==> src/rtl/btb_write_scheduler.sv <==
// btb_write_scheduler
//   Arbitrates the single BTB write port between EX-stage resolve updates and
//   whole-table invalidate sweeps. A sweep runs automatically after reset and
//   on i_inval_req. Updates that arrive during a sweep are buffered in a small
//   FIFO and drained once the sweep completes. Prediction use is gated while
//   the table is being cleared.
// Ports
//   i_clk, i_rst             clock (rising edge), synchronous active-high reset
//   i_upd_valid/idx/data     update request; accepted when valid & o_upd_ready
//   o_upd_ready              FIFO has room (combinational from the FIFO count)
//   o_upd_drop               1-cycle pulse: an accepted update was discarded
//   i_inval_req              request a full-table invalidate
//   o_inval_busy             sweep in progress
//   o_inval_done             1-cycle pulse on the first idle cycle after a sweep
//   o_pred_en                BTB contents usable for prediction
//   o_wr_en/idx/data         registered BTB write port
module btb_write_scheduler #(
  parameter int unsigned IDX_W  = 11,
  parameter int unsigned DATA_W = 17,
  parameter int unsigned DEPTH  = 4
) (
  input  logic              i_clk,
  input  logic              i_rst,
  input  logic              i_upd_valid,
  input  logic [IDX_W-1:0]  i_upd_idx,
  input  logic [DATA_W-1:0] i_upd_data,
  output logic              o_upd_ready,
  output logic              o_upd_drop,
  input  logic              i_inval_req,
  output logic              o_inval_busy,
  output logic              o_inval_done,
  output logic              o_pred_en,
  output logic              o_wr_en,
  output logic [IDX_W-1:0]  o_wr_idx,
  output logic [DATA_W-1:0] o_wr_data
);

  localparam int unsigned PTR_W = (DEPTH > 1) ? $clog2(DEPTH) : 1;
  localparam logic [PTR_W:0] DEPTH_C = (PTR_W+1)'(DEPTH);

  typedef enum logic {
    ST_IDLE,
    ST_SWEEP
  } state_e;

  typedef struct packed {
    logic [IDX_W-1:0]  idx;
    logic [DATA_W-1:0] data;
  } entry_t;

  state_e            state_q, state_d;
  logic [IDX_W-1:0]  sweep_cnt_q, sweep_cnt_d;
  // Set once the last index has been written; the following SWEEP cycle
  // issues no write and hands over to IDLE.
  logic              sweep_wrap_q, sweep_wrap_d;

  entry_t            fifo_mem_q [DEPTH];
  entry_t            fifo_mem_d [DEPTH];
  logic [PTR_W-1:0]  rd_ptr_q, rd_ptr_d;
  logic [PTR_W-1:0]  wr_ptr_q, wr_ptr_d;
  logic [PTR_W:0]    count_q, count_d;

  logic              wr_en_q, wr_en_d;
  logic [IDX_W-1:0]  wr_idx_q, wr_idx_d;
  logic [DATA_W-1:0] wr_data_q, wr_data_d;
  logic              inval_done_q, inval_done_d;
  logic              upd_drop_q, upd_drop_d;
  logic              pred_en_q, pred_en_d;

  logic              upd_acc;
  logic              fifo_empty;
  logic              do_enq;
  logic              do_deq;
  logic              do_flush;
  entry_t            head;
  entry_t            new_entry;

  assign o_upd_ready  = (count_q < DEPTH_C);
  assign upd_acc      = i_upd_valid && o_upd_ready;
  assign fifo_empty   = (count_q == '0);
  assign head         = fifo_mem_q[rd_ptr_q];
  assign new_entry    = '{idx: i_upd_idx, data: i_upd_data};

  always_comb begin
    state_d      = state_q;
    sweep_cnt_d  = sweep_cnt_q;
    sweep_wrap_d = sweep_wrap_q;
    wr_en_d      = 1'b0;
    wr_idx_d     = wr_idx_q;
    wr_data_d    = wr_data_q;
    inval_done_d = 1'b0;
    upd_drop_d   = 1'b0;
    do_enq       = 1'b0;
    do_deq       = 1'b0;
    do_flush     = 1'b0;

    if (state_q == ST_SWEEP) begin
      // Updates are buffered for the whole sweep; a new invalidate request
      // is absorbed by the sweep already running.
      do_enq = upd_acc;
      if (sweep_wrap_q) begin
        state_d      = ST_IDLE;
        sweep_wrap_d = 1'b0;
        inval_done_d = 1'b1;
      end else begin
        wr_en_d     = 1'b1;
        wr_idx_d    = sweep_cnt_q;
        wr_data_d   = '0;
        sweep_cnt_d = sweep_cnt_q + 1'b1;
        if (sweep_cnt_q == '1) begin
          sweep_wrap_d = 1'b1;
        end
      end
    end else begin
      if (i_inval_req) begin
        state_d      = ST_SWEEP;
        sweep_cnt_d  = '0;
        sweep_wrap_d = 1'b0;
        do_flush     = 1'b1;
        upd_drop_d   = upd_acc;
      end else if (!fifo_empty) begin
        do_deq    = 1'b1;
        do_enq    = upd_acc;
        wr_en_d   = 1'b1;
        wr_idx_d  = head.idx;
        wr_data_d = head.data;
      end else if (upd_acc) begin
        wr_en_d   = 1'b1;
        wr_idx_d  = i_upd_idx;
        wr_data_d = i_upd_data;
      end
    end

    pred_en_d = (state_d == ST_IDLE);
  end

  always_comb begin
    fifo_mem_d = fifo_mem_q;
    rd_ptr_d   = rd_ptr_q;
    wr_ptr_d   = wr_ptr_q;
    count_d    = count_q;
    if (do_flush) begin
      rd_ptr_d = '0;
      wr_ptr_d = '0;
      count_d  = '0;
    end else begin
      if (do_enq) begin
        fifo_mem_d[wr_ptr_q] = new_entry;
        wr_ptr_d             = wr_ptr_q + 1'b1;
      end
      if (do_deq) begin
        rd_ptr_d = rd_ptr_q + 1'b1;
      end
      case ({do_enq, do_deq})
        2'b10:   count_d = count_q + 1'b1;
        2'b01:   count_d = count_q - 1'b1;
        default: count_d = count_q;
      endcase
    end
  end

  always_ff @(posedge i_clk) begin
    if (i_rst) begin
      state_q      <= ST_SWEEP;
      sweep_cnt_q  <= '0;
      sweep_wrap_q <= 1'b0;
      rd_ptr_q     <= '0;
      wr_ptr_q     <= '0;
      count_q      <= '0;
      wr_en_q      <= 1'b0;
      wr_idx_q     <= '0;
      wr_data_q    <= '0;
      inval_done_q <= 1'b0;
      upd_drop_q   <= 1'b0;
      pred_en_q    <= 1'b0;
    end else begin
      state_q      <= state_d;
      sweep_cnt_q  <= sweep_cnt_d;
      sweep_wrap_q <= sweep_wrap_d;
      rd_ptr_q     <= rd_ptr_d;
      wr_ptr_q     <= wr_ptr_d;
      count_q      <= count_d;
      wr_en_q      <= wr_en_d;
      wr_idx_q     <= wr_idx_d;
      wr_data_q    <= wr_data_d;
      inval_done_q <= inval_done_d;
      upd_drop_q   <= upd_drop_d;
      pred_en_q    <= pred_en_d;
    end
  end

  // Storage only; validity is tracked by the pointers and count.
  always_ff @(posedge i_clk) begin
    fifo_mem_q <= fifo_mem_d;
  end

  assign o_inval_busy = (state_q == ST_SWEEP);
  assign o_inval_done = inval_done_q;
  assign o_upd_drop   = upd_drop_q;
  assign o_pred_en    = pred_en_q;
  assign o_wr_en      = wr_en_q;
  assign o_wr_idx     = wr_idx_q;
  assign o_wr_data    = wr_data_q;

endmodule

==> config.mk <==
export PLATFORM = asap7
export DESIGN_NAME = btb_write_scheduler
export DESIGN_NICKNAME = d
export VERILOG_FILES = /design/src/rtl/btb_write_scheduler.sv
export SDC_FILE = /design/constraint.sdc
export NUM_CORES = 1
export LEC_CHECK = 0
export BUFFER_PORTS_ARGS = -buffer_cell BUFx2_ASAP7_75t_R
export CORE_MARGIN = 1.2
export CORE_UTILIZATION = 61
export CORNER = TC
export DETAILED_ROUTE_END_ITERATION = 16
export PLACE_DENSITY = 0.82
export SYNTH_ARGS = -nofsm -noshare
export SYNTH_HDL_FRONTEND = slang
export SYNTH_SLANG_ARGS = --single-unit
==> constraint.sdc <==
# times in ps, capacitances in fF
create_clock -name i_clk -period 312 [get_ports i_clk]
set_input_delay 46.8 -clock i_clk [delete_from_list [all_inputs] [get_ports i_clk]]
set_output_delay 46.8 -clock i_clk [all_outputs]
set_load 1 [all_outputs]
==> results of run 1 <==
cells in the mapped netlist (2+ instances only):
| cell type | n | area share [%] |
|---|---|---|
| NAND2x1 | 61 | 4.5 |
| AO31x2 | 2 | 0.40 |
| OAI21x1 | 6 | 0.59 |
| AO211x2 | 2 | 0.40 |
| BUFx3 | 17 | 1.3 |
| OA31x2 | 12 | 2.2 |
| AO21x2 | 29 | 2.5 |
| OA211x2 | 69 | 6.8 |
| BUFx6f | 13 | 1.6 |
| AND3x1 | 71 | 5.3 |
| BUFx12f | 2 | 0.45 |
| INVx1 | 163 | 6.0 |
| OR3x1 | 96 | 7.1 |
| AOI21x1 | 8 | 0.79 |
| OA21x2 | 72 | 6.2 |
| AO32x1 | 19 | 1.9 |
| AOI211x1 | 2 | 0.30 |
| OR4x1 | 4 | 0.35 |
| AND2x2 | 11 | 0.82 |
| BUFx2 | 42 | 2.6 |
| OR2x2 | 20 | 1.5 |
| NOR2x1 | 3 | 0.22 |
| OAI22x1 | 11 | 1.4 |
| AO21x1 | 33 | 2.4 |
| DFFHQNx1 | 164 | 41 |
stage by stage:
step                instances  hold WS, ps
floorplan                 944        59.97
global placement         1058        63.19
detailed placement       1058        63.61
CTS                      1097       0.2051
global route             1113       0.3284
finish                   1113        2.349
critical path, delay by kind of cell, from the launching register on:
family,cells,cell delay [ps]
and+or+nand+nor,1,73
AOI/OAI and AO/OA,3,122
DFF,1,82
cell families after synthesis:
family,count (synthesis)
AND/OR/NAND/NOR,274
AO/OA/AOI/OAI,266
buffers and inverters,239
flip-flops,164
XOR/XNOR,1
worst max path at each step:
stage	startpoint	endpoint	slack, ps	cells after the start
2_1_floorplan	count_q[2]	fifo_mem_q[34]	49	6
3_3_place_gp	count_q[2]	fifo_mem_q[96]	15	4
3_5_place_dp	count_q[2]	fifo_mem_q[106]	8	4
4_1_cts	o_inval_busy	o_inval_busy	0.8	3
5_1_grt	count_q[1]	fifo_mem_q[110]	6	4
6_report	count_q[1]	fifo_mem_q[109]	14	4
placed cells by master, fill, tap and decap left out, drive strengths merged:
cell	instances
NOR2	4
AO211	2
OA31	12
AO31	2
OR2	20
NAND2	62
AOI211	2
AND4	1
OA21	72
DFFHQN	164
AND3	71
OR4	4
BUF	134
OA211	69
AOI21	8
AO32	19
AO21	62
XNOR2	1
NAND3	1
AO221	1
INV	173
OR3	96
OAI21	6
CKINVDC	1
AND5	1
AND2	12
OAI22	11
NOR3	2
flip-flops by register name (all words and copies together) (netlist names):
| signal | flops |
|---|---|
| o_inval_done | 1 |
| rd_ptr_q | 2 |
| o_upd_drop | 1 |
| wr_ptr_q | 2 |
| o_inval_busy | 1 |
| o_wr_idx | 11 |
| o_wr_data | 17 |
| o_pred_en | 1 |
| sweep_wrap_q | 1 |
| o_wr_en | 1 |
| count_q | 3 |
| fifo_mem_q | 112 |
| sweep_cnt_q | 11 |
what timing repair did:
item                                    CTS  global route
pin swaps                                 0             1
endpoints found under the setup margin    1            19
setup buffers                             0             1
resized for setup                         1             1
hold buffers                              7            15
endpoints found under the hold margin     7            21
cloned                                    0             0
area by class of cell:
type	instances	area [um2]
inverters	163	7.130
clock buffers	21	4.418
well taps	100	2.916
clock inverters	11	1.254
flip-flops and latches	164	47.90
fillers	971	58.52
multi-input cells	541	55.70
repair buffers	113	8.792
report_power, final:
part,internal [uW],switching (uW),total (uW)
Clock,315,261,576
Combinational,259,208,467
Sequential,919,85.5,1000
Total,1490,555,2050
per-layer routing:
metal | vias to the layer above | share of wire, % | track usage, %
M1 | 3302 | - | -
M3 | 546 | 49 | 20.91
M5 | 0 | 2.1 | 2.287
M2 | 4554 | 38 | 25.60
M7 | - | 0 | 0
M6 | 0 | 0 | 0
M4 | 58 | 12 | 2.717
==> metrics.txt, run 1 <==
main combinational cell family by area after synthesis compound AO/OA/AOI/OAI gates; adder-cell share of the synthesized area 0%; Die Area 265.7 um2; M3 WL 1.132 mm; Area Overhead vs Synth 8.697%; syn_nets between 900 and 1,000; r2r startpoint count_q[1]; Worst R2R Path Depth 4; core box area ~190 um2; Worst Hold Launch i_upd_data[0]; leakage power 0.1165 uW; Die Y 16.30 um; H-tree Lvls 4; Seq/Total Area, Yosys 40.58%; critical path fanouts, max 28; CTS buffer count 17; crit-path cells AO21x2, AOI211x1, NAND2x2, AO21x2; Synth Warn # 1; pwr/cell area 15,990 mW/mm2; setup slack after placement 8.351 ps; Max clock buf depth 2; Slew headroom 59.66%; Residual DRC 0; GR Overflow Total 0; Syn Inst Count 944; post-synthesis simple-gate area fraction 20.98%; Final Max Tran Viols 0; Post-Syn Area 117.9 um2; M2 Wirelength 880 um; fin util 68.64%; Max Clock Skew around 6.8 ps; slew at the pin closest to its max-slew limit approximately 130 ps; Design Area, Final 128.1 um2; routed length per placed instance 2.095 um; slowest cell on the critical path DFFHQNx1; Skew-Pair Late Insertion Delay 86 ps; Hold Path Class in2reg; hold endpoint fifo_mem_q[84]; FF-to-FF setup slack 14 ps; Async SR Flop Fraction 0%; CTS Root Cell BUFx4; Final Critical Period 298.2 ps; synth unique cells 37; setup TNS 0 ps; Compound-Gate Fraction of Synth Area 26.09%; CP Capture Type register; Worst path most repeated cell AO21x2; Period Utilization, post-route 95.58%; initial core utilization 63.15%; #FFs+latches synth around 160; IO Pins 66; CTS tree done; CP required 382 ps; vias in the first global route 7,474; Final Hold Fails 0; placement row count 50; Detailed Route WL 2.332 mm; Top FF cell, synth DFFHQNx1; crit path DAT 368 ps; Initial DRT Pass Iterations 4; HPWL after DPL 1.408 mm; share of cells above drive strength 1 36.72%; WS Path Type reg2reg; Final WS setup 13.78 ps; FMAX 3353 MHz; clock sinks approximately 160; IO Port Bufs 65; Overall Global Routing Usage 10.58%; reg2reg end fifo_mem_q[109]; unrepaired setup endpoints after global routing no; post-layout power 2048 uW; final setup vio count 0; via count between 8,000 and 9,000; n_diodes 0; M4 wire len 270 um; pin count of the biggest net entering global routing around 60; crit path launch type register; area of placed instances 120.7 um2; Critical Path Max Stage Delay 82 ps; First DRT Iteration DRCs 202; die width 16.30 um; status completed; first-pass GRT wire length 3.652 mm; Synth Area per Inst 0.1248 um2; maximum vdd ir drop around 5.1 mV; max_cap viols 0; remaining antenna violation count 0; Final nets 1,032; Hold Path Stages 3; DR vias/cell 7.601; Placer Congestion around 0.53; post-synthesis xor/xnor area fraction less than 1%; Clock Pin Slew Worst Setup and Hold Paths 17 ps
(Power assumes the default switching activity.)
==> inputs of run 2 (changes only) <==
--- a/config.mk
+++ b/config.mk
@@ -11,6 +11,7 @@
 export CORNER = TC
 export DETAILED_ROUTE_END_ITERATION = 16
 export PLACE_DENSITY = 0.82
+export RECOVER_POWER = 50
 export SYNTH_ARGS = -nofsm -noshare
 export SYNTH_HDL_FRONTEND = slang
 export SYNTH_SLANG_ARGS = --single-unit
==> constraint.sdc (replaced) <==
# times in ps, capacitances in fF
create_clock -name i_clk -period 285 [get_ports i_clk]
set_input_delay 42.75 -clock i_clk [delete_from_list [all_inputs] [get_ports i_clk]]
set_output_delay 42.75 -clock i_clk [all_outputs]
set_load 1 [all_outputs]
==> metrics.txt, run 2 (same netlist as run 1, synthesis figures left out) <==
final setup vio count 0 (unchanged); Final Critical Period 271.0 ps (was 298.2 ps); Max Clock Skew 6.096 ps (was 6.797 ps); crit path launch type register (unchanged); commonest cells after routing, fill and taps aside INVx1 (163), DFFHQNx1 (161), BUFx2 (103) (was INVx1 (163), DFFHQNx1 (161), OR3x1 (96)); Die Y 16.30 um (unchanged); Final nets 1,054 (was 1,032); M2 Wirelength 882 um (was 880 um); Clock Pin Slew Worst Setup and Hold Paths 17 ps (about the same); Period Utilization, post-route 95.09% (was 95.58%); FMAX 3690 MHz (was 3353 MHz); crit path DAT 341 ps (was 368 ps); Skew-Pair Late Insertion Delay 87 ps (was 86 ps); HPWL after DPL 1.467 mm (was 1.408 mm); max reg flops 112 (unchanged); share of cells above drive strength 1 37.97% (was 36.72%); IO Pins 66 (unchanged); Final Hold Fails 0 (unchanged); Residual DRC 0 (unchanged); Final Max Tran Viols 0 (unchanged); register with the most flip-flops fifo_mem_q (unchanged); GR Overflow Total 0 (unchanged); Die Area 265.7 um2 (unchanged); pwr/cell area 17,740 mW/mm2 (was 15,990 mW/mm2); Overall Global Routing Usage 10.74% (was 10.58%); CP startpoint count_q[2] (was count_q[1]); Worst Hold Launch i_inval_req (was i_upd_data[0]); Detailed Route WL 2.341 mm (was 2.332 mm); leakage power 0.1214 uW (was 0.1165 uW); unrepaired setup endpoints after global routing no (unchanged); M4 wire len 282 um (was 270 um); r2r startpoint count_q[2] (was count_q[1]); die width 16.30 um (unchanged); slew at the pin closest to its max-slew limit 91.12 ps (was 129.1 ps); pin count of the biggest net entering global routing 58 (was 61); remaining antenna violation count 0 (unchanged); commonest non-fill, non-tap cell in the layout INVx1 (unchanged); via count 8,476 (was 8,460); setup TNS 0 ps (unchanged); WS Path Type reg2reg (unchanged); status completed (unchanged); maximum vdd ir drop 6.078 mV (was 5.134 mV); First DRT Iteration DRCs 190 (was 202); Placer Congestion 0.5574 (was 0.5344); routed length per placed instance 2.063 um (was 2.095 um); clock sinks 164 (unchanged); n_diodes 0 (unchanged); placed cells 1,070 (was 1,058); first-pass GRT wire length 3.735 mm (was 3.652 mm); CP Capture Type register (unchanged); Max clock buf depth 2 (unchanged); Finished Layout Cells 1,135 (was 1,113); Initial DRT Pass Iterations 4 (unchanged); CP required 355 ps (was 382 ps); Filler cells 954 (was 971); initial core utilization 63.15% (unchanged); core box area 186.6 um2 (unchanged); Hold Path Class in2reg (unchanged); Slew headroom 71.52% (was 59.66%); CTS buffer count 17 (unchanged); DR vias/cell 7.468 (was 7.601); H-tree Lvls 4 (unchanged); FF-to-FF setup slack 14 ps (about the same); M3 WL 1.121 mm (was 1.132 mm); CTS tree done (unchanged); vias in the first global route 7,633 (was 7,474); critical path fanouts, max 16 (was 28); Area Overhead vs Synth 10.86% (was 8.697%); placement row count 50 (unchanged); max_cap viols 0 (unchanged); IO Port Bufs 65 (unchanged); CTS Root Cell BUFx4 (unchanged)
## run 2: cell count changes in the layout (fill, tap and decap cells not counted), moves of 2 or more
cell / previous run / this run
BUFx10: 19 / 17
BUFx6f: 3 / 7
BUFx24: 1 / 4
INVx3: 4 / 2
BUFx2: 87 / 103
BUFx4f: 0 / 2
## run 2: repair_timing
item	4_1_cts	5_1_grt
resized for setup	1	0
hold buffers	30	2
endpoints found under the hold margin	51	3
setup endpoints to repair	1	0
setup buffers	1	0
## run 2: where the power goes
group          total [uW]  switching, uW  internal, uW  leakage [uW]
Clock                 700            285           416       0.00927
Combinational         521            232           288        0.0747
Sequential           1100           89.7          1010        0.0374
## run 2: through the flow
step	setup slack [ps]	total power (uW)	hold slack, ps	cell area, um2	util, %
detailed placement	15.43	1629	63.51	122.1	65.44
finish	14.00	2317	7.484	130.7	70.01
global placement	18.91	1622	63.06	122.1	65.44
global route	5.194	2373	3.680	130.7	70.01
CTS	16.38	2318	0.1877	130.7	70.01
floorplan	22.34	1577	55.92	117.9	-
## run 2: layout make-up
type                            instances  area, um2  area share [%]
Sequential cell                       164      47.90           36.66
Clock inverter                          9     0.8894          0.6807
Multi-Input combinational cell        541      55.64           42.58
Tap cell                              100      2.916           2.232
Timing Repair Buffer                  135      10.83           8.291
Clock buffer                           23      5.351           4.096
Inverter                              163      7.130           5.457
## run 2: layer usage
metal	track usage, %	vias up	share of wire, %
M4	2.466	55	12
M1	-	3345	-
M5	2.441	2	2.3
M7	0	-	0
M6	0	0	0
M2	26.43	4531	38
M3	20.99	543	48
## run 2: worst paths after layout
check,to,cells after the start
max,o_wr_idx[1],5
min,wr_ptr_q[1],3
max reg2reg,o_wr_idx[1],5
min reg2reg,o_wr_data[0],2
## run 2: critical path, cell delays in order, from the launching register on
cell and delay, ps:
DFFHQNx1 61, BUFx2 34, AND3x1 40, BUFx3 44, OA31x2 44, OA211x2 27
==> inputs of run 3 (changes only) <==
--- a/config.mk
+++ b/config.mk
@@ -6,6 +6,7 @@
 export NUM_CORES = 1
 export LEC_CHECK = 0
 export BUFFER_PORTS_ARGS = -buffer_cell BUFx2_ASAP7_75t_R
+export CORE_ASPECT_RATIO = 0.6
 export CORE_MARGIN = 1.2
 export CORE_UTILIZATION = 61
 export CORNER = TC
==> metrics.txt, run 3 (same netlist as run 1, synthesis figures left out) <==
GR Overflow Total 0 (unchanged); Skew-Pair Late Insertion Delay 86 ps (was 87 ps); via count 8,732 (was 8,476); max reg flops 112 (unchanged); max_cap viols 0 (unchanged); CP startpoint o_inval_busy (was count_q[2]); commonest cells after routing, fill and taps aside INVx1 (162), DFFHQNx1 (161), BUFx2 (100) (was INVx1 (163), DFFHQNx1 (161), BUFx2 (103)); core box area 188.2 um2 (was 186.6 um2); placement row count 39 (was 50); H-tree Lvls 4 (unchanged); M4 wire len 329 um (was 282 um); CTS Root Cell BUFx4 (unchanged); unrepaired setup endpoints after global routing no (unchanged); commonest non-fill, non-tap cell in the layout INVx1 (unchanged); initial core utilization 62.62% (was 63.15%); Area Overhead vs Synth 10.73% (was 10.86%); Clock Pin Slew Worst Setup and Hold Paths 16 ps (was 17 ps); Reg area 47.90 um2 (unchanged); leakage power 0.1221 uW (was 0.1214 uW); crit path launch type register (unchanged); IO Port Bufs 65 (unchanged); area of placed instances 121.9 um2 (was 122.1 um2); maximum vdd ir drop 5.674 mV (was 6.078 mV); vias in the first global route 7,591 (was 7,633); CTS buffer count 17 (unchanged); Overall Global Routing Usage 10.95% (was 10.74%); Residual DRC 0 (unchanged); critical path fanouts, max 22 (was 16); final setup vio count 0 (unchanged); Finished Layout Cells 1,119 (was 1,135); n_diodes 0 (unchanged); Slew headroom 62.76% (was 71.52%); Final nets 1,060 (was 1,054); setup TNS 0 ps (unchanged); Placer Congestion 0.5573 (was 0.5574); pin count of the biggest net entering global routing 63 (was 58); first-pass GRT wire length 3.820 mm (was 3.735 mm); FF-to-FF setup slack 8 ps (was 14 ps); routed length per placed instance 2.157 um (was 2.063 um); WS Path Type reg2reg (unchanged); multi-input logic area 55.78 um2 (was 55.64 um2); Hold Path Class in2reg (unchanged); Max clock buf depth 2 (unchanged); slew at the pin closest to its max-slew limit 119.2 ps (was 91.12 ps); placed cells 1,053 (was 1,070); Filler cells 954 (unchanged); CP Capture Type register (unchanged); remaining antenna violation count 0 (unchanged); fin util 69.33% (was 70.01%); M2 Wirelength 986 um (was 882 um); M3 WL 1.049 mm (was 1.121 mm); slowest cell on the critical path DFFHQNx2 (was DFFHQNx1); Final Max Tran Viols 0 (unchanged); clock sinks 164 (unchanged); Critical Path Max Stage Delay 60 ps (was 61 ps); CTS tree done (unchanged); crit path to o_wr_idx[2] (was o_wr_idx[1]); crit-path cells BUFx2, BUFx3, BUFx3, OA21x2, OA31x2, OA211x2 (was BUFx2, AND3x1, BUFx3, OA31x2, OA211x2); CP required 357 ps (was 355 ps); Worst path most repeated cell BUFx3; Detailed Route WL 2.414 mm (was 2.341 mm); Period Utilization, post-route 97.04% (was 95.09%); IO Pins 66 (unchanged); Die Y 13.17 um (was 16.30 um); FMAX 3616 MHz (was 3690 MHz); DR vias/cell 7.803 (was 7.468); HPWL after DPL 1.546 mm (was 1.467 mm); Design Area, Final 130.5 um2 (was 130.7 um2); Final Critical Period 276.6 ps (was 271.0 ps); r2r startpoint o_inval_busy (was count_q[2]); reg2reg end o_wr_idx[2] (was o_wr_idx[1]); pwr/cell area 17,700 mW/mm2 (was 17,740 mW/mm2); share of cells above drive strength 1 38.42% (was 37.97%); Initial DRT Pass Iterations 4 (unchanged); die width 20.34 um (was 16.30 um); status completed (unchanged); crit path DAT 348 ps (was 341 ps); Worst R2R Path Depth 6 (was 5); register with the most flip-flops fifo_mem_q (unchanged); Max Clock Skew 5.248 ps (was 6.096 ps); First DRT Iteration DRCs 302 (was 190); Final Hold Fails 0 (unchanged); Die Area 267.8 um2 (was 265.7 um2)
run 3: cell count changes in the layout (fill, tap and decap cells not counted), sizes merged:
cell	before	now
BUF	158	166
INV	172	169
NAND2	62	63
run 3: worst max-delay path, delay by kind of cell, from the launching register on:
family / cells / cell delay [ps]
flops: 1 / 60
compound gates: 3 / 90
buf+inv: 3 / 104
run 3: final cells by class:
cell class / count / area share (%)
Inverter: 163 / 5.475
Timing Repair Buffer: 140 / 8.682
Tap cell: 78 / 1.743
Multi-Input combinational cell: 542 / 42.75
Clock inverter: 6 / 0.4246
Sequential cell: 164 / 36.70
Clock buffer: 26 / 4.223
run 3: stage by stage:
stage	hold slack (ps)	power, uW	setup slack, ps
final	3.669	2310	8.444
after global routing	0.1336	2366	2.602
after CTS	0.03637	2309	9.333
after detailed placement	63.45	1634	-6.639
after global placement	62.97	1626	0.7641
after floorplan	55.92	1577	22.34
run 3: routing by layer:
layer,part of all wire (%),GRT usage (%),vias to the layer above
M7,0,0,-
M6,0,0,0
M5,2.0,2.428,0
M4,14,3.068,62
M3,43,18.96,662
M2,41,29.39,4650
M1,-,-,3358
run 3: worst min path at each step:
stage	cells after the start	endpoint	slack, ps	start
global route	3	o_upd_drop	0.1	i_upd_valid
detailed placement	2	o_wr_data[6]	63	o_wr_data[6]
floorplan	2	sweep_wrap_q	56	i_inval_req
finish	3	o_upd_drop	4	i_upd_valid
CTS	3	o_upd_drop	0.04	i_upd_valid
global placement	2	o_wr_data[3]	63	o_wr_data[3]
run 3: power by group:
group	switching (uW)	total (uW)	internal [uW]	leakage (uW)
sequential	91.3	1100	1010	0.0374
combinational	236	527	291	0.0758
clock	272	685	413	0.00894
total	599	2310	1710	0.122
run 3: timing repair:
item	CTS	global route
resized for setup	3	0
gates cloned	1	0
hold buffers	30	0
pin swaps	0	1
setup buffers	2	1
endpoints found under the setup margin	29	16
endpoints found under the hold margin	58	0
